This run uses the IHP SG13G2 PDK with a modified .lib file. The gates' delay, capacitance and power values were changed, so the results differ from those of the original IHP SG13G2. The other PDK files (.lef, .gds, wire RC) are unchanged.

**src/rtl/anode_controller.sv**
```systemverilog
// anode_controller: time-multiplexed 8-digit seven-segment scanner.
// Ports: clk, reset (sync, active-high), sel[2:0] (time/words/blink),
//   display_min_D1/D0, display_sec_D1/D0, display_words_3..0 (7-bit,
//   active-low segment patterns), AN[7:0] anodes, DP, display[6:0]
//   (all registered, active-low).
module anode_controller #(
    parameter int REFRESH_DIV = 100000,
    parameter int BLINK_TICKS = 500
) (
    input  logic       clk,
    input  logic       reset,
    input  logic [2:0] sel,
    input  logic [6:0] display_min_D1,
    input  logic [6:0] display_min_D0,
    input  logic [6:0] display_sec_D1,
    input  logic [6:0] display_sec_D0,
    input  logic [6:0] display_words_3,
    input  logic [6:0] display_words_2,
    input  logic [6:0] display_words_1,
    input  logic [6:0] display_words_0,
    output logic [7:0] AN,
    output logic       DP,
    output logic [6:0] display
);

    // A divide-by-one still needs a 1-bit counter that sits at zero.
    localparam int PW = (REFRESH_DIV > 1) ? $clog2(REFRESH_DIV) : 1;
    localparam int BW = (BLINK_TICKS > 1) ? $clog2(BLINK_TICKS) : 1;

    localparam logic [PW-1:0] PRE_MAX = PW'(REFRESH_DIV - 1);
    localparam logic [BW-1:0] BLK_MAX = BW'(BLINK_TICKS - 1);

    logic [PW-1:0] pre;
    logic [2:0]    idx;
    logic [BW-1:0] bcnt;
    logic          phase;

    logic          tick;
    logic          blink_wrap;
    logic          field_en;
    logic          digit_on;
    logic [6:0]    pattern;
    logic [7:0]    an_next;
    logic [6:0]    disp_next;
    logic          dp_next;

    always_comb begin
        tick       = (pre == PRE_MAX);
        blink_wrap = tick && (bcnt == BLK_MAX);

        // Upper four indices are the text field, lower four the clock.
        field_en = idx[2] ? sel[1] : sel[0];
        digit_on = field_en && (!sel[2] || phase);

        pattern = 7'h7F;
        unique case (idx)
            3'd7: pattern = display_words_3;
            3'd6: pattern = display_words_2;
            3'd5: pattern = display_words_1;
            3'd4: pattern = display_words_0;
            3'd3: pattern = display_min_D1;
            3'd2: pattern = display_min_D0;
            3'd1: pattern = display_sec_D1;
            3'd0: pattern = display_sec_D0;
        endcase

        an_next   = 8'hFF;
        disp_next = 7'h7F;
        dp_next   = 1'b1;
        if (digit_on) begin
            an_next   = ~(8'd1 << idx);
            disp_next = pattern;
            // Separator dot sits after the minutes-ones digit.
            dp_next   = (idx != 3'd2);
        end
    end

    always_ff @(posedge clk) begin
        if (reset) begin
            pre     <= '0;
            idx     <= 3'd0;
            bcnt    <= '0;
            phase   <= 1'b1;
            AN      <= 8'hFF;
            display <= 7'h7F;
            DP      <= 1'b1;
        end else begin
            pre <= tick ? '0 : pre + 1'b1;
            if (tick) begin
                idx <= idx + 3'd1;
                if (blink_wrap) begin
                    bcnt  <= '0;
                    phase <= ~phase;
                end else begin
                    bcnt <= bcnt + 1'b1;
                end
            end
            AN      <= an_next;
            display <= disp_next;
            DP      <= dp_next;
        end
    end

endmodule

```
**config.mk**
```make
export PLATFORM = ihp-sg13g2
export DESIGN_NAME = anode_controller
export DESIGN_NICKNAME = d
export VERILOG_FILES = /design/src/rtl/anode_controller.sv
export SDC_FILE = /design/constraint.sdc
export NUM_CORES = 1
export LEC_CHECK = 0
export BUFFER_PORTS_ARGS = -buffer_cell sg13g2_buf_4
export CAP_MARGIN = 0
export CORE_MARGIN = 22
export CORE_UTILIZATION = 30
export CTS_CLUSTER_DIAMETER = 120
export DETAILED_ROUTE_END_ITERATION = 8
export LIB_FILES = /design/modified/sg13g2_stdcell_typ_1p20V_25C.lib
export PLACE_DENSITY = 0.5
export SKIP_CTS_REPAIR_TIMING = 1
export SLEW_MARGIN = 20
export SYNTH_ARGS = -nofsm -noshare
export SYNTH_HDL_FRONTEND = slang
export SYNTH_SLANG_ARGS = --single-unit
```
**constraint.sdc**
```tcl
create_clock -name clk -period 2.8 [get_ports clk]
set_clock_uncertainty 0.2 [all_clocks]
set_input_delay 0.14 -clock clk [delete_from_list [all_inputs] [get_ports clk]]
set_output_delay 0.14 -clock clk [all_outputs]
set_load 0.05 [all_outputs]
```
**ihp-sg13g2_excerpts/config.mk**
```make
# Some lines of ihp-sg13g2/config.mk
# A value set with ?= is a default, which the design's own settings replace.
export DONT_USE_CELLS += \
sg13g2_lgcp_1 \
sg13g2_sighold \
sg13g2_slgcp_1 \
sg13g2_dfrbp_2
export IO_PLACER_V ?= Metal2
export IO_PLACER_H ?= Metal3
export CORE_MARGIN ?= 17.5
export PLACE_DENSITY ?= 0.65
export MIN_ROUTING_LAYER    ?= Metal2
export MAX_ROUTING_LAYER    ?= Metal5
```
**ihp-sg13g2_excerpts/tech.lef**
```lef
# Some lines of ihp-sg13g2/lef/sg13g2_tech.lef
LAYER Metal1
  TYPE ROUTING ;
  DIRECTION HORIZONTAL ;
  PITCH 0.42 ;
  WIDTH 0.16 ;
END Metal1
LAYER Metal2
  TYPE ROUTING ;
  DIRECTION VERTICAL ;
  PITCH 0.48 ;
  WIDTH 0.20 ;
END Metal2
LAYER Metal3
  TYPE ROUTING ;
  DIRECTION HORIZONTAL ;
  PITCH 0.42 ;
  WIDTH 0.20 ;
END Metal3
LAYER Metal4
  TYPE ROUTING ;
  DIRECTION VERTICAL ;
  PITCH 0.48 ;
  WIDTH 0.20 ;
END Metal4
LAYER Metal5
  TYPE ROUTING ;
  DIRECTION HORIZONTAL ;
  PITCH 0.42 ;
  WIDTH 0.20 ;
END Metal5
# Some lines of ihp-sg13g2/lef/sg13g2_stdcell.lef
SITE CoreSite
  CLASS CORE ;
  SIZE 0.48 BY 3.78 ;
END CoreSite
```
**ihp-sg13g2_excerpts/setRC.tcl**
```tcl
# Some lines of ihp-sg13g2/setRC.tcl
# Resistance in kohm and capacitance in pF, per um of wire. Final timing uses extracted values instead.
set_layer_rc -layer Metal2 -resistance 2.53519E-03 -capacitance 1.69121E-04
set_layer_rc -layer Metal3 -resistance 1.54329E-03 -capacitance 1.82832E-04
set_layer_rc -layer Metal4 -resistance 6.31424E-04 -capacitance 1.66454E-04
set_layer_rc -layer Metal5 -resistance 6.84051E-04 -capacitance 8.57431E-05
set_wire_rc -signal -resistance 2.07259E-03 -capacitance 1.73072E-04
set_wire_rc -clock -resistance 2.48603E-03 -capacitance 1.44812E-04
```
**ihp-sg13g2_excerpts/modified/cells.lib**
```liberty
/* modified .lib (not the original values) */
/* Excerpt of the modified library that the flow read. Cells: for some kinds of gate, the type with
   the most total area after synthesis (run 1). Some cells of the worst setup path after synthesis
   (run 1) are included. Delay tables are given for some arcs of that path, cut to the rows and
   columns near its slews and loads. Further tables are examples, with their first few index points
   only. Other cells, attributes and tables are omitted. */
/* /design/modified/sg13g2_stdcell_typ_1p20V_25C.lib (modified) */
library (sg13g2_stdcell_typ_1p20V_25C) {
  delay_model : table_lookup;
  capacitive_load_unit (1,pf);
  leakage_power_unit : "1pW";
  time_unit : "1ns";
  voltage_unit : "1V";
  nom_voltage : 1.2;
  power_lut_template (POWER_7x7ds1) {
    variable_1 : input_transition_time;
    variable_2 : total_output_net_capacitance;
  }
  lu_table_template (TIMING_DELAY_7x7ds1) {
    variable_1 : input_net_transition;
    variable_2 : total_output_net_capacitance;
  }
  power_lut_template (passive_POWER_7x1ds1) {
    variable_1 : input_transition_time;
  }
  cell (sg13g2_a21oi_2) {
    area : 14.5152;
    pin (Y) {
      direction : "output";
      function : "!((A1*A2)+B1)";
      max_capacitance : 0.6;
      timing () {
        related_pin : "A2";
        timing_sense : negative_unate;
        timing_type : combinational;
        cell_rise (TIMING_DELAY_7x7ds1) {
          index_1 ("0.0186, 0.0966");
          index_2 ("0.001, 0.0468, 0.078");
          values ( \
            "0.0933216, 0.339873, 0.505177", \
            "0.143744, 0.400506, 0.566043" \
          );
        }
      }
    }
    pin (A1) {
      direction : "input";
      capacitance : 0.00558052;
    }
    pin (A2) {
      direction : "input";
      capacitance : 0.00583707;
    }
    pin (B1) {
      direction : "input";
      capacitance : 0.00541451;
    }
  }
  cell (sg13g2_a22oi_1) {
    area : 10.8486;
    cell_leakage_power : 297.171;
    pin (Y) {
      direction : "output";
      function : "!((A1*A2)+(B1*B2))";
      max_capacitance : 0.3;
    }
    pin (A1) {
      direction : "input";
      capacitance : 0.00297947;
    }
    pin (A2) {
      direction : "input";
      capacitance : 0.00297186;
    }
    pin (B1) {
      direction : "input";
      capacitance : 0.00291636;
    }
    pin (B2) {
      direction : "input";
      capacitance : 0.00289477;
    }
  }
  cell (sg13g2_and2_1) {
    area : 9.072;
    cell_leakage_power : 342.649;
    pin (X) {
      direction : "output";
      function : "(A*B)";
      max_capacitance : 0.3;
    }
    pin (A) {
      direction : "input";
      capacitance : 0.00305107;
    }
    pin (B) {
      direction : "input";
      capacitance : 0.00304334;
    }
  }
  cell (sg13g2_and4_1) {
    area : 14.5152;
    pin (X) {
      direction : "output";
      function : "(A*B*C*D)";
      max_capacitance : 0.3;
      timing () {
        related_pin : "A";
        timing_sense : positive_unate;
        timing_type : combinational;
        cell_rise (TIMING_DELAY_7x7ds1) {
          index_1 ("0.0186, 0.0966");
          index_2 ("0.001, 0.0234");
          values ( \
            "0.125161, 0.216315", \
            "0.158246, 0.250154" \
          );
        }
      }
    }
    pin (A) {
      direction : "input";
      capacitance : 0.00284372;
    }
    pin (B) {
      direction : "input";
      capacitance : 0.00299495;
    }
    pin (C) {
      direction : "input";
      capacitance : 0.00298943;
    }
    pin (D) {
      direction : "input";
      capacitance : 0.00299898;
    }
  }
  cell (sg13g2_buf_1) {
    area : 7.2576;
    cell_leakage_power : 249.316;
    pin (X) {
      direction : "output";
      function : "A";
      max_capacitance : 0.3;
    }
    pin (A) {
      direction : "input";
      capacitance : 0.00239919;
    }
  }
  cell (sg13g2_buf_2) {
    area : 9.072;
    pin (X) {
      direction : "output";
      function : "A";
      max_capacitance : 0.6;
      timing () {
        related_pin : "A";
        timing_sense : positive_unate;
        timing_type : combinational;
        cell_rise (TIMING_DELAY_7x7ds1) {
          index_1 ("0.0186, 0.0966");
          index_2 ("0.001, 0.0468");
          values ( \
            "0.0841024, 0.189303", \
            "0.140263, 0.247085" \
          );
        }
      }
    }
    pin (A) {
      direction : "input";
      capacitance : 0.00277642;
    }
  }
  cell (sg13g2_dfrbpq_1) {
    area : 48.9888;
    cell_leakage_power : 694.302;
    pin (Q) {
      direction : "output";
      function : "IQ";
      max_capacitance : 0.3;
      timing () {
        related_pin : "CLK";
        timing_sense : non_unate;
        timing_type : rising_edge;
        cell_rise (TIMING_DELAY_7x7ds1) {
          index_1 ("0.0186, 0.0966");
          index_2 ("0.001, 0.0234");
          values ( \
            "0.157875, 0.223772", \
            "0.195822, 0.262299" \
          );
        }
      }
    }
    pin (CLK) {
      direction : "input";
      capacitance : 0.0034898;
      internal_power () {
        rise_power (passive_POWER_7x1ds1) {
          index_1 ("0.0186, 0.0966, 0.174");
          values ( \
            "0.00784323, 0.00756895, 0.0075877" \
          );
        }
      }
    }
    pin (D) {
      direction : "input";
      capacitance : 0.00178872;
    }
    pin (RESET_B) {
      direction : "input";
      capacitance : 0.00640919;
    }
    ff (IQ,IQN) {
      clear : "RESET_B'";
      clocked_on : "CLK";
      next_state : "D";
    }
  }
  cell (sg13g2_inv_1) {
    area : 5.4432;
    cell_leakage_power : 172.629;
    pin (Y) {
      direction : "output";
      function : "!(A)";
      max_capacitance : 0.3;
      timing () {
        related_pin : "A";
        timing_sense : negative_unate;
        timing_type : combinational;
        cell_rise (TIMING_DELAY_7x7ds1) {
          index_1 ("0.0186, 0.0966, 0.174");
          index_2 ("0.001, 0.0234, 0.039");
          values ( \
            "0.0277623, 0.114611, 0.172985", \
            "0.0537751, 0.171962, 0.232662", \
            "0.0667701, 0.217391, 0.28517" \
          );
        }
      }
    }
    pin (A) {
      direction : "input";
      capacitance : 0.00286745;
    }
  }
  cell (sg13g2_mux4_1) {
    area : 38.1024;
    cell_leakage_power : 618.417;
    pin (X) {
      direction : "output";
      function : "(A0*(!S0*!S1))+(A1*(S0*!S1))+(A2*(!S0*S1))+(A3*(S0*S1))";
      max_capacitance : 0.3;
      timing () {
        related_pin : "A0";
        timing_sense : positive_unate;
        timing_type : combinational;
        cell_rise (TIMING_DELAY_7x7ds1) {
          index_1 ("0.0186, 0.0966, 0.174");
          index_2 ("0.001, 0.0234, 0.039");
          values ( \
            "0.144368, 0.228034, 0.275249", \
            "0.178968, 0.262776, 0.310009", \
            "0.207903, 0.292706, 0.339962" \
          );
        }
      }
      internal_power () {
        related_pin : "S1";
        rise_power (POWER_7x7ds1) {
          index_1 ("0.0186, 0.0966, 0.174");
          index_2 ("0.001, 0.0234, 0.039");
          values ( \
            "0.00498243, 0.0051829, 0.00521352", \
            "0.00517901, 0.00542182, 0.00543777", \
            "0.00536122, 0.00554487, 0.00559311" \
          );
        }
      }
    }
    pin (A0) {
      direction : "input";
      capacitance : 0.00364494;
    }
    pin (A1) {
      direction : "input";
      capacitance : 0.00361526;
    }
    pin (A2) {
      direction : "input";
      capacitance : 0.00364318;
    }
    pin (A3) {
      direction : "input";
      capacitance : 0.00372408;
    }
    pin (S0) {
      direction : "input";
      capacitance : 0.0108059;
    }
    pin (S1) {
      direction : "input";
      capacitance : 0.00657365;
    }
  }
  cell (sg13g2_nand2_1) {
    area : 7.2576;
    cell_leakage_power : 118.619;
    pin (Y) {
      direction : "output";
      function : "!(A*B)";
      max_capacitance : 0.3;
    }
    pin (A) {
      direction : "input";
      capacitance : 0.00383829;
    }
    pin (B) {
      direction : "input";
      capacitance : 0.0039609;
    }
  }
  cell (sg13g2_nand4_1) {
    area : 10.8864;
    pin (Y) {
      direction : "output";
      function : "!(A*B*C*D)";
      max_capacitance : 0.3;
      timing () {
        related_pin : "B";
        timing_sense : negative_unate;
        timing_type : combinational;
        cell_fall (TIMING_DELAY_7x7ds1) {
          index_1 ("0.0966, 0.174");
          index_2 ("0.001, 0.0234");
          values ( \
            "0.169933, 0.492144", \
            "0.202188, 0.545291" \
          );
        }
      }
    }
    pin (A) {
      direction : "input";
      capacitance : 0.00381847;
    }
    pin (B) {
      direction : "input";
      capacitance : 0.00400375;
    }
    pin (C) {
      direction : "input";
      capacitance : 0.00402866;
    }
    pin (D) {
      direction : "input";
      capacitance : 0.00398912;
    }
  }
  cell (sg13g2_nor2_1) {
    area : 7.2576;
    cell_leakage_power : 117.751;
    pin (Y) {
      direction : "output";
      function : "!(A+B)";
      max_capacitance : 0.3;
      timing () {
        related_pin : "A";
        timing_sense : negative_unate;
        timing_type : combinational;
        cell_rise (TIMING_DELAY_7x7ds1) {
          index_1 ("0.0186, 0.0966");
          index_2 ("0.001, 0.0234, 0.039");
          values ( \
            "0.0520154, 0.214417, 0.325743", \
            "0.0813571, 0.25301, 0.36471" \
          );
        }
      }
      internal_power () {
        related_pin : "B";
        rise_power (POWER_7x7ds1) {
          index_1 ("0.0186, 0.0966, 0.174");
          index_2 ("0.001, 0.0234");
          values ( \
            "0.00154586, 0.001835", \
            "0.00148813, 0.00165971", \
            "0.00159477, 0.0016444" \
          );
        }
      }
    }
    pin (A) {
      direction : "input";
      capacitance : 0.00410492;
    }
    pin (B) {
      direction : "input";
      capacitance : 0.00394073;
    }
  }
  cell (sg13g2_o21ai_1) {
    area : 9.072;
    cell_leakage_power : 317.866;
    pin (Y) {
      direction : "output";
      function : "!((A1+A2)*B1)";
      max_capacitance : 0.3;
      timing () {
        related_pin : "A1";
        timing_sense : negative_unate;
        timing_type : combinational;
        cell_rise (TIMING_DELAY_7x7ds1) {
          index_1 ("0.0186, 0.0966, 0.174");
          index_2 ("0.001, 0.0234, 0.039");
          values ( \
            "0.102936, 0.344386, 0.509715", \
            "0.146836, 0.394289, 0.560055", \
            "0.175381, 0.436998, 0.60337" \
          );
        }
      }
    }
    pin (A1) {
      direction : "input";
      capacitance : 0.00482132;
    }
    pin (A2) {
      direction : "input";
      capacitance : 0.00477706;
    }
    pin (B1) {
      direction : "input";
      capacitance : 0.00458977;
    }
  }
  cell (sg13g2_or3_1) {
    area : 12.7008;
    cell_leakage_power : 358.454;
    pin (X) {
      direction : "output";
      function : "(A+B+C)";
      max_capacitance : 0.3;
    }
    pin (A) {
      direction : "input";
      capacitance : 0.00293148;
    }
    pin (B) {
      direction : "input";
      capacitance : 0.00285622;
    }
    pin (C) {
      direction : "input";
      capacitance : 0.00271548;
    }
  }
  cell (sg13g2_or4_1) {
    area : 14.5152;
    pin (X) {
      direction : "output";
      function : "(A+B+C+D)";
      max_capacitance : 0.3;
      timing () {
        related_pin : "C";
        timing_sense : positive_unate;
        timing_type : combinational;
        cell_fall (TIMING_DELAY_7x7ds1) {
          index_1 ("0.174, 0.3294, 0.6408");
          index_2 ("0.001, 0.0234");
          values ( \
            "0.270803, 0.382731", \
            "0.31398, 0.429693", \
            "0.377466, 0.500343" \
          );
        }
      }
    }
    pin (A) {
      direction : "input";
      capacitance : 0.00292427;
    }
    pin (B) {
      direction : "input";
      capacitance : 0.00282178;
    }
    pin (C) {
      direction : "input";
      capacitance : 0.00278476;
    }
    pin (D) {
      direction : "input";
      capacitance : 0.00269199;
    }
  }
  cell (sg13g2_tiehi) {
    area : 7.2576;
    cell_leakage_power : 113.229;
    pin (L_HI) {
      direction : "output";
      function : "1";
    }
  }
  cell (sg13g2_xnor2_1) {
    area : 14.5152;
    cell_leakage_power : 375.9;
    pin (Y) {
      direction : "output";
      function : "!(A^B)";
      max_capacitance : 0.3;
      timing () {
        related_pin : "A";
        timing_sense : non_unate;
        timing_type : combinational;
        cell_rise (TIMING_DELAY_7x7ds1) {
          index_1 ("0.0186, 0.0966, 0.174");
          index_2 ("0.001, 0.0234");
          values ( \
            "0.070171, 0.240475", \
            "0.1057, 0.281972", \
            "0.127771, 0.317813" \
          );
        }
      }
    }
    pin (A) {
      direction : "input";
      capacitance : 0.00652128;
    }
    pin (B) {
      direction : "input";
      capacitance : 0.00590244;
    }
  }
}
```
(results with the modified .lib)
# Word-level counts from Yosys, hierarchy flattened

Index checks and enable logic that the tools add are counted.

$add $sub $neg: 3
Equality and inequality tests: 10
Shift operators: 1
Muxes and demuxes: 3
Bitwise gates (word level): 3
Reduce and logical (&&, ||, !) cells: 8

Operators by type and width:

| cell                    | count |
|---|---|
| $pmux W7 S8             | 1 |
| $add A17 B1 Y17 const B | 1 |
| $eq A17 B17 Y1 const B  | 1 |
| $eq A3 B3 Y1 const B    | 4 |
| $add A9 B1 Y9 const B   | 1 |
| $eq A9 B9 Y1 const B    | 1 |
| $mux W9                 | 1 |
| $not A8 Y8              | 1 |
| $shl A1 B3 Y8 const A   | 1 |
| $eq A3 B2 Y1 const B    | 2 |
| $reduce_or A2 Y1        | 2 |
| $add A3 B1 Y3 const B   | 1 |
| $eq A3 B1 Y1 const B    | 1 |
| $logic_not A3 Y1        | 1 |
| $ne A3 B2 Y1 const B    | 1 |
| $logic_and A1 B1 Y1     | 2 |
| $not A1 Y1              | 2 |
| $reduce_and A2 Y1       | 1 |
| $logic_not A1 Y1        | 1 |
| $logic_or A1 B1 Y1      | 1 |
| $mux W1                 | 1 |

Register bits after elaboration: 46
Input bits: 61
Output and inout port bits: 16

# Depth between registers and ports, before layout

Gate-level depths: netlist (run 1).

Word-level depth: 5
Gate-level depth with buffers: 9
Mapped depth without buffers: 5

# Worst setup path before layout (run 1)

Ideal clock, no wire load.

Path kind: reg-to-reg
Start point: register pre[0]
End point: register bcnt[8]
Library setup time: 149 ps
Arrival time: 1890 ps
Required time: 2451 ps
Path slack: 561 ps
Stages on the path, launching flop included: 8
Cell sequence: dfrbpq_1 > and4_1 > buf_2 > and4_1 > buf_2 > nand4_1 > or4_1 > a21oi_2

Cells in the longest elaborated chain, start to end: 3

RTL lines:

| what                     | RTL line | text |
|---|---|---|
| start: declaration       | 33       | `logic [PW-1:0] pre;` |
| start signal: assignment | 88       | `pre <= tick ? '0 : pre + 1'b1;` |
| $eq A17 B17 Y1 (*)       | 48       | `tick = (pre == PRE_MAX);` |
| $logic_and A1 B1 Y1      | 49       | `blink_wrap = tick && (bcnt == BLK_MAX);` |
| $mux W9                  | 91       | `if (blink_wrap) begin` |
| end signal: assignment   | 95       | `bcnt <= bcnt + 1'b1;` |
| end: declaration         | 35       | `logic [BW-1:0] bcnt;` |

Every way passes the cells marked *; elsewhere a longest branch is shown, timed or not.
A chain may end at the register's enable or synchronous reset.

# Worst setup path after layout (run 1)

Start point: register pre[6]
End point: register bcnt[5]

The elaborated chain is that of the path after synthesis.

# Cells and area after synthesis (run 1), for the excerpt's cell types

Instances and area:

| cell type        | count | area (µm²) |
|---|---|---|
| dfrbpq_1         | 45    | 2204.5 |
| mux4_1           | 6     | 228.6 |
| nor2_1           | 31    | 225.0 |
| xnor2_1          | 12    | 174.2 |
| nand2_1          | 20    | 145.2 |
| o21ai_1          | 11    | 99.8 |
| and2_1           | 10    | 90.7 |
| buf_1            | 12    | 87.1 |
| nand4_1          | 7     | 76.2 |
| and4_1           | 5     | 72.6 |
| a22oi_1          | 6     | 65.1 |
| or3_1            | 4     | 50.8 |
| inv_1            | 4     | 21.8 |
| buf_2            | 2     | 18.1 |
| a21oi_2          | 1     | 14.5 |
| or4_1            | 1     | 14.5 |
| tiehi            | 1     | 7.3 |
| other types (14) | 70    | 827.4 |
| all cells        | 248   | 4423.3 |

# Worst setup path after synthesis (run 1), arc by arc

Ideal clock, no wire load.

Path kind: reg-to-reg
Clock arrival at the launching flip-flop: 0.0000 ns

Arcs:

| cell type | arc    | transitions | input transition (ns) | fanout | load capacitance (pF) | arc delay (ns) |
|---|---|---|---|---|---|---|
| dfrbpq_1  | CLK->Q | rise->rise  | 0.0000                | 5      | 0.0212                | 0.2082 |
| and4_1    | A->X   | rise->rise  | 0.0957                | 1      | 0.0028                | 0.1654 |
| buf_2     | A->X   | rise->rise  | 0.0428                | 6      | 0.0232                | 0.1527 |
| and4_1    | B->X   | rise->rise  | 0.0881                | 1      | 0.0028                | 0.1767 |
| buf_2     | A->X   | rise->rise  | 0.0426                | 8      | 0.0321                | 0.1732 |
| nand4_1   | B->Y   | rise->fall  | 0.1138                | 6      | 0.0224                | 0.4897 |
| or4_1     | C->X   | fall->fall  | 0.5686                | 1      | 0.0058                | 0.3884 |
| a21oi_2   | A2->Y  | fall->rise  | 0.0782                | 1      | 0.0018                | 0.1362 |

Arrival time: 1.8905 ns
Required time: 2.4511 ns
Path slack: 0.5606 ns

(results with the modified .lib)
==> results of run 1 <==
==> state kept, by name (all words and copies together), names as in the netlist <==
register,flops
pre,17
bcnt,9
AN,7
display,7
idx,3
DP,1
phase,1
==> power groups by stage <==
stage	sequential [mW]	combinational (mW)	clock, mW
floorplan	0.620	0.0253	0
global placement	0.613	0.0787	0
detailed placement	0.613	0.0787	0
CTS	0.599	0.0789	0.297
global route	0.598	0.0863	0.322
finish	0.600	0.0790	0.285
==> worst max-delay path, cell delays in order, from the launching register on <==
cell	delay [ps]
dfrbpq_1	230
nand2b_1	200
nor4_2	450
nand3_1	660
o21ai_1	300
a21oi_1	190
==> final timing paths <==
path	endpoint	slack (ps)	cells after the start
max	bcnt[5]	420	5
min	display[0]	40	4
max reg2reg	bcnt[5]	420	5
min reg2reg	pre[0]	170	1
==> cells in the final DEF, fill, tap and decap left out, types with 2 or more instances in the layout <==
cell      instances
nand3_1          13
xor2_1           11
buf_4            88
nand2_1          20
a22oi_1           6
nand4_1           7
or2_1             3
a21oi_1           7
buf_1            14
tiehi            45
nor2b_1           7
a21o_1            3
mux4_1            6
xnor2_1          12
inv_1             4
and2_1           10
dfrbpq_1         45
or3_1             4
mux2_1            9
a221oi_1          3
and4_1            5
nor2_1           31
nand2b_1          7
o21ai_1          11
and3_1            2
nor3_1            2
==> cell families (layout without fill, tap and decap cells) <==
logic type / count (synthesis) / count (layout) / share of synthesized area (%)
simple gates: 115 / 115 / 23.38
buf+inv: 18 / 108 / 2.871
mux: 15 / 15 / 8.860
other cells: 1 / 45 / 0.1641
flops: 45 / 45 / 49.84
compound gates: 31 / 31 / 7.337
xor+xnor: 23 / 23 / 7.548
==> cell type report <==
cell class / count / area, um^2
flip-flops and latches: 45 / 2205
inverters: 4 / 21.77
fillers: 887 / 8132
tie cells: 45 / 326.6
multi-input cells: 184 / 2085
clock buffers: 12 / 174.2
repair buffers: 92 / 1230
==> per-layer routing <==
layer	GRT usage [%]	vias up
Metal2	12.07	819
Metal4	0	0
Metal1	-	1121
Metal5	0	-
Metal3	7.558	10
==> stage by stage <==
stage | hold slack [ps] | std cells
after floorplan | 120.1 | 292
after global placement | 141.8 | 369
after detailed placement | 148.2 | 369
after CTS | -24.73 | 381
after global routing | 11.50 | 382
final | 38.55 | 382
==> flow_summary.json, run 1 <==
{
  "area.growth.synth_to_final_pct": 36.59,
  "root_buffer": "buf_4",
  "sw_frac_of_total_pct": 22.11,
  "taps": 0,
  "wirelength_mm": 9.454,
  "initial_core_util_pct": 31.21,
  "port_buffers": 76,
  "ios": 77,
  "place_congestion": 0.5037,
  "start_kind": "flip-flop",
  "num_rows": 31,
  "p_comb_share_pct": 8.2,
  "first_iter_violations": 72,
  "wl_metal2_mm": 5.327,
  "crit_arrival_ps": 2420,
  "dieWidth_um": 165.4,
  "grt_first_pass_wirelength_mm": 14.14,
  "cp_data_required_time_ps": 2840,
  "crit_start": "pre[6]",
  "antenna_found_initial": 0,
  "cts_max_level": 3,
  "via_per_inst": 5.105,
  "finalHoldViolCount": 0,
  "endpoint_kind": "flip-flop",
  "post-route-period-util_pct": 84.91,
  "p_int_uw": 749.1,
  "irDropWorstVdd_mv": 4.119,
  "synthCells": 248,
  "wl_per_cell_um": 24.75,
  "slew_headroom_pct": 78.81,
  "drive_gt1_share_pct": 24.08,
  "path_class": "reg -> reg",
  "drc": 0,
  "antenna_cells": 0,
  "grt_max_degree": 9,
  "power_leakage_nw": 1034,
  "max_freq_mhz": 420.6,
  "place_hpwl_mm": 7.803,
  "sequentialPowerShare_pct": 62.2,
  "insertion_delay_ps": 390,
  "fin_ws_ps": 422.5,
  "hold_start": "display_words_0[0]",
  "ys.flop_type": "dfrbpq_1",
  "ant_nets": 0,
  "worstHoldPathType": "in -> reg",
  "setup_tns_ps": 0,
  "drv_fanout": 0,
  "p_clk_share_pct": 29.6,
  "dieArea_mm2": 0.02737,
  "tightest_slew_ps": 531.3,
  "grt_use_total_pct": 4.775,
  "fp.dieH_um": 165.4,
  "seq_area_frac_synth_pct": 49.84,
  "status": "finished clean",
  "synth.most_common_cell": "dfrbpq_1",
  "cts_tree": "built",
  "crit_fanout": 8,
  "syn_area_per_cell_um2": 17.84,
  "clockBufferDepth": 2,
  "rsz0062_at_grt": "no",
  "drv_cap": 0,
  "p_sw_uw": 212.9,
  "fin_total_pwr_uw": 963.1,
  "synth_seq_cells": 45,
  "netlist_top_cells_area": "dfrbpq_1, mux4_1, nor2_1",
  "cts_buffers": 9,
  "yosysTopAreaCellShare_pct": 49.84,
  "clock_sinks": 45,
  "final_core_utilization_pct": 42.63,
  "wl_metal4_um": 71,
  "power_density_mw_per_mm2": 159.4,
  "first_pass_iters": 4,
  "synthTopCellsByCount": "dfrbpq_1, nor2_1, nand2_1, nand3_1",
  "yosysTopAreaCell": "dfrbpq_1",
  "synthesis.area_mm2": 0.004424,
  "drv_slew": 0,
  "vias": 1950,
  "route.metal3.wl_mm": 4.055,
  "final_nets": 442,
  "place_area_mm2": 0.005851,
  "design_area_mm2": 0.006042,
  "final.min_clock_period_ps": 2378,
  "pre_cts_slack_ps": 456.3,
  "rr_startpoint": "pre[6]",
  "ys_warn_count": 1,
  "setup_viol_count_final": 0,
  "clkTransAtPathRegs_ps": 80,
  "grt_pass1_vias": 2033,
  "core_area_mm2": 0.01417,
  "ys_types": 31,
  "grt.overflow.total": 0,
  "highest-signal-layer": "Metal4"
}
No activity file was read; power rests on OpenSTA's default activity.
==> inputs of run 2 (changes only) <==
Settings changed: PLACE_DENSITY 0.5 to 0.52.
Clock period 2.8 ns to 2 ns, I/O delays scaled along.
(results with the modified .lib)
==> run 2 against run 1 <==
Effect of this change: the run now ends with hold timing unresolved; final cell count increased by 6.0%; total power increased by 41%; global-route usage increased by 0.078 points.
==> flow_summary.json, run 2 (synthesized netlist as in run 1, its figures left out) <==
{
  "start_kind": "flip-flop",
  "ant_nets": 0,
  "power_leakage_nw": 1028,
  "reg2reg_slack_ps": 70,
  "crit_start": "pre[11]",
  "drc": 0,
  "fp.dieH_um": 165.4,
  "pre_cts_slack_ps": 6.688,
  "setup_viol_count_final": 0,
  "ios": 77,
  "first_iter_violations": 75,
  "crit_fanout": 6,
  "port_buffers": 76,
  "vias": 2087,
  "area.growth.synth_to_final_pct": 41.80,
  "dieWidth_um": 165.4,
  "cts_buffers": 9,
  "clkTransAtPathRegs_ps": 80,
  "violations": "hold timing",
  "taps": 0,
  "status": "complete, but fails checks",
  "largest_reg_flops": 17,
  "slew_headroom_pct": 84.24,
  "p_clk_share_pct": 29.5,
  "endpoint_kind": "flip-flop",
  "multi_input_area_mm2": 0.002099,
  "initial_core_util_pct": 31.21,
  "final_core_utilization_pct": 44.25,
  "clock_sinks": 45,
  "grt_max_degree": 9,
  "via_per_inst": 5.153,
  "reg2reg_to": "bcnt[3]",
  "cp_data_required_time_ps": 2060,
  "top_regs": "pre: 17 flops, bcnt: 9 flops",
  "final_common_cell": "buf_4",
  "final_nets": 464,
  "drive_gt1_share_pct": 26.42,
  "wl_per_cell_um": 23.84,
  "antenna_cells": 0,
  "path_class": "reg -> reg",
  "design_area_mm2": 0.006272,
  "core_area_mm2": 0.01417,
  "place_congestion": 0.5068,
  "power_density_mw_per_mm2": 215.8,
  "fin_ws_ps": 74.64,
  "worstHoldPathType": "in -> reg",
  "first_pass_iters": 4,
  "sequentialPowerShare_pct": 62.0,
  "holdWs_ps": -6.055,
  "drv_slew": 0,
  "sw_frac_of_total_pct": 21.98,
  "critPathCapture": "bcnt[3]",
  "finalHoldViolCount": 2,
  "p_sw_uw": 297.5,
  "wl_metal2_mm": 5.163,
  "tightest_slew_ps": 395.1,
  "crit_arrival_ps": 1980,
  "antenna_found_initial": 0,
  "highest-signal-layer": "Metal4",
  "place_area_mm2": 0.006029,
  "grt_first_pass_wirelength_mm": 14.62,
  "wl_metal4_um": 106,
  "route.metal3.wl_mm": 4.387,
  "rr_startpoint": "pre[11]",
  "drv_fanout": 0,
  "dieArea_mm2": 0.02737,
  "mostFrequentLayoutCells": "buf_4, tiehi, dfrbpq_1",
  "cts_tree": "built",
  "wirelength_mm": 9.657,
  "p_comb_share_pct": 8.5,
  "rsz0062_at_grt": "yes",
  "place_hpwl_mm": 8.143,
  "root_buffer": "buf_4",
  "regMostFlops": "pre",
  "max_freq_mhz": 519.4,
  "p_int_mw": 1.055,
  "fillers": 854,
  "insertion_delay_ps": 380,
  "num_rows": 31,
  "grt.overflow.total": 0,
  "grt_pass1_vias": 2237,
  "drv_cap": 0,
  "irDropWorstVdd_mv": 3.674,
  "clockBufferDepth": 2,
  "seq_area_mm2": 0.002212,
  "final.min_clock_period_ps": 1925,
  "post-route-period-util_pct": 96.27,
  "grt_use_total_pct": 4.853,
  "cts_max_level": 3,
  "r2r_cells": 7
}
==> run 2: changes by cell type in the layout (fill, tap and decap cells not counted), moves of 2 or more <==
cell      before  now
buf_1         14   30
buf_2          1    6
buf_8          0    2
dfrbpq_1      45   41
dfrbpq_2       0    4
==> run 2: worst max-delay path, cell delays in order, from the launching register on <==
cell	delay [ps]
dfrbpq_2	210
or2_1	150
nor4_2	280
buf_2	270
buf_1	150
nand4_1	230
xor2_1	200
nor2_1	90
==> run 2: layout make-up <==
| type | instances | share of cell area (%) |
|---|---|---|
| timing repair buffer | 114 | 22.82 |
| tie | 45 | 5.207 |
| multi-input combinational | 184 | 33.47 |
| clock buffer | 13 | 2.893 |
| inverter | 4 | 0.3471 |
| sequential | 45 | 35.26 |
==> run 2: how the worst min path moves through the flow <==
stage / end / startpoint / slack [ps] / cells past startpoint
final: display[0] / display_words_0[0] / -6 / 4
after global routing: display[6] / display_sec_D1[6] / 4 / 4
after CTS: bcnt[3] / reset / -260 / 2
after detailed placement: bcnt[3] / reset / 150 / 2
after global placement: bcnt[3] / reset / 150 / 2
after floorplan: pre[0] / pre[0] / 120 / 1
==> run 2: per-stage QoR <==
step                hold slack (ps)  instances  total power [mW]  setup TNS (ps)
finish                       -6.055        405             1.353               0
global route                  4.171        405             1.413          -88.98
CTS                          -260.2        400             1.370          -20.41
detailed placement            152.8        387            0.9701               0
global placement              152.0        387            0.9691               0
floorplan                     120.1        292            0.9035          -580.7
==> run 2: power by group through the flow <==
stage                     sequential, mW  combinational [mW]  clock, mW
after floorplan                    0.868              0.0356          0
after global placement             0.857               0.112          0
after detailed placement           0.857               0.113          0
after CTS                          0.838               0.113      0.419
after global routing               0.837               0.125      0.451
final                              0.839               0.115      0.400
==> run 2: metal layers <==
layer / up-vias / global-route usage (%)
Metal5: - / 0
Metal4: 0 / 0
Metal3: 16 / 7.740
Metal2: 901 / 12.19
Metal1: 1170 / -
==> inputs of run 3 (changes only) <==
Settings changed: CORE_UTILIZATION 30 to 48, PLACE_DENSITY 0.52 to 0.77.
(results with the modified .lib)
==> run 3 against run 2 <==
Effect of this change: the flow still finishes with violations (hold timing); largest cell class unchanged; sequential power about the same; sequential cell count unchanged; wire length increased by 0.91%; worst hold slack improved by 1.6 ps.
==> flow_summary.json, run 3 (synthesized netlist as in run 1, its figures left out) <==
{
  "status": "complete, but fails checks",
  "violations": "hold timing",
  "post-route-period-util_pct": 97.73,
  "drive_gt1_share_pct": 25.93,
  "clockBufferDepth": 2,
  "dieArea_mm2": 0.01960,
  "crit_fanout": 6,
  "r2r_cells": 6,
  "root_buffer": "buf_4",
  "crit_path_max_incr_delay_ps": 300,
  "slew_headroom_pct": 83.27,
  "taps": 0,
  "grt_use_total_pct": 6.733,
  "cp_data_required_time_ps": 2050,
  "worstHoldPathType": "in -> reg",
  "finalHoldViolCount": 1,
  "max_freq_mhz": 511.6,
  "wl_metal4_um": 131,
  "grt_max_degree": 9,
  "clock_sinks": 45,
  "fp.dieH_um": 140,
  "fin_ws_ps": 45.48,
  "path_class": "reg -> reg",
  "endpoint_kind": "flip-flop",
  "area.growth.synth_to_final_pct": 42.86,
  "place_area_mm2": 0.005988,
  "multi_input_area_mm2": 0.002088,
  "design_area_mm2": 0.006320,
  "vias": 2107,
  "final_nets": 461,
  "grt.overflow.total": 0,
  "final_core_utilization_pct": 70.01,
  "cp_slowest_cell": "nor4_2",
  "drv_cap": 0,
  "place_congestion": 0.6352,
  "fillers": 447,
  "tightest_slew_ps": 419.4,
  "crit_chain": "or2_1 -> nor4_2 -> nand4_1 -> buf_2 -> or4_1 -> a21oi_2",
  "route.metal3.wl_mm": 3.970,
  "final_common_cell": "buf_4",
  "seq_area_mm2": 0.002212,
  "fin_total_pwr_mw": 1.369,
  "crit_arrival_ps": 2000,
  "first_iter_violations": 104,
  "core_area_mm2": 0.009027,
  "pre_cts_slack_ps": 31.88,
  "grt_pass1_vias": 2110,
  "mostFrequentLayoutCells": "buf_4, tiehi, dfrbpq_1",
  "port_buffers": 76,
  "dieWidth_um": 140,
  "grt_first_pass_wirelength_mm": 14.26,
  "clkTransAtPathRegs_ps": 80,
  "wl_per_cell_um": 24.06,
  "top_regs": "pre: 17 flops, bcnt: 9 flops",
  "start_kind": "flip-flop",
  "first_pass_iters": 4,
  "whs_path_depth": 4,
  "setup_tns_ps": 0,
  "power_density_mw_per_mm2": 216.6,
  "drv_fanout": 0,
  "dpl.cell_count": 380,
  "num_rows": 25,
  "holdWs_ps": -4.484,
  "ios": 77,
  "drc": 0,
  "wl_metal2_mm": 5.643,
  "ant_nets": 0,
  "cts_buffers": 9,
  "largest_reg_flops": 17,
  "power_leakage_nw": 398.9,
  "initial_core_util_pct": 49.01,
  "rsz0062_at_grt": "yes",
  "irDropWorstVdd_mv": 1.487,
  "final.min_clock_period_ps": 1955,
  "via_per_inst": 5.202,
  "cts_tree": "built",
  "setup_viol_count_final": 0,
  "insertion_delay_ps": 390,
  "cts_max_level": 3,
  "drv_slew": 0,
  "antenna_cells": 0,
  "regMostFlops": "pre",
  "place_hpwl_mm": 7.958,
  "antenna_found_initial": 0,
  "wirelength_mm": 9.745,
  "finalNonFillerCells": 405
}
run 3: path summary, 6_finish.rpt:
kind,start,endpoint,slack (ps)
worst max-delay path,pre[11],bcnt[8],50
worst min-delay path,display_sec_D1[6],display[6],-4
worst max register to register,pre[11],bcnt[8],50
worst min register to register,pre[14],pre[14],200
run 3: metal layers:
layer,share of wire (%),global-route usage (%)
Metal5,0,0
Metal4,1.3,0
Metal3,41,9.598
Metal2,58,18.46
run 3: cell type report:
class / count / share of cell area [%]
Tie cell: 45 / 5.168
Sequential cell: 45 / 35.00
Timing Repair Buffer: 111 / 23.23
Clock buffer: 16 / 3.216
Inverter: 4 / 0.3445
Multi-Input combinational cell: 184 / 33.05
run 3: power breakdown:
| group | internal (mW) | switching [mW] |
|---|---|---|
| registers | 0.835 | 0.00401 |
| clock network | 0.173 | 0.236 |
| logic | 0.0630 | 0.0577 |
| total | 1.07 | 0.298 |
run 3: critical path: cells and delay by family (launching register included):
kind                   cells  cell delay [ps]
AND/OR/NAND/NOR            4             1020
buffers and inverters      1              250
AO/OA/AOI/OAI              1              140
flip-flops                 1              210
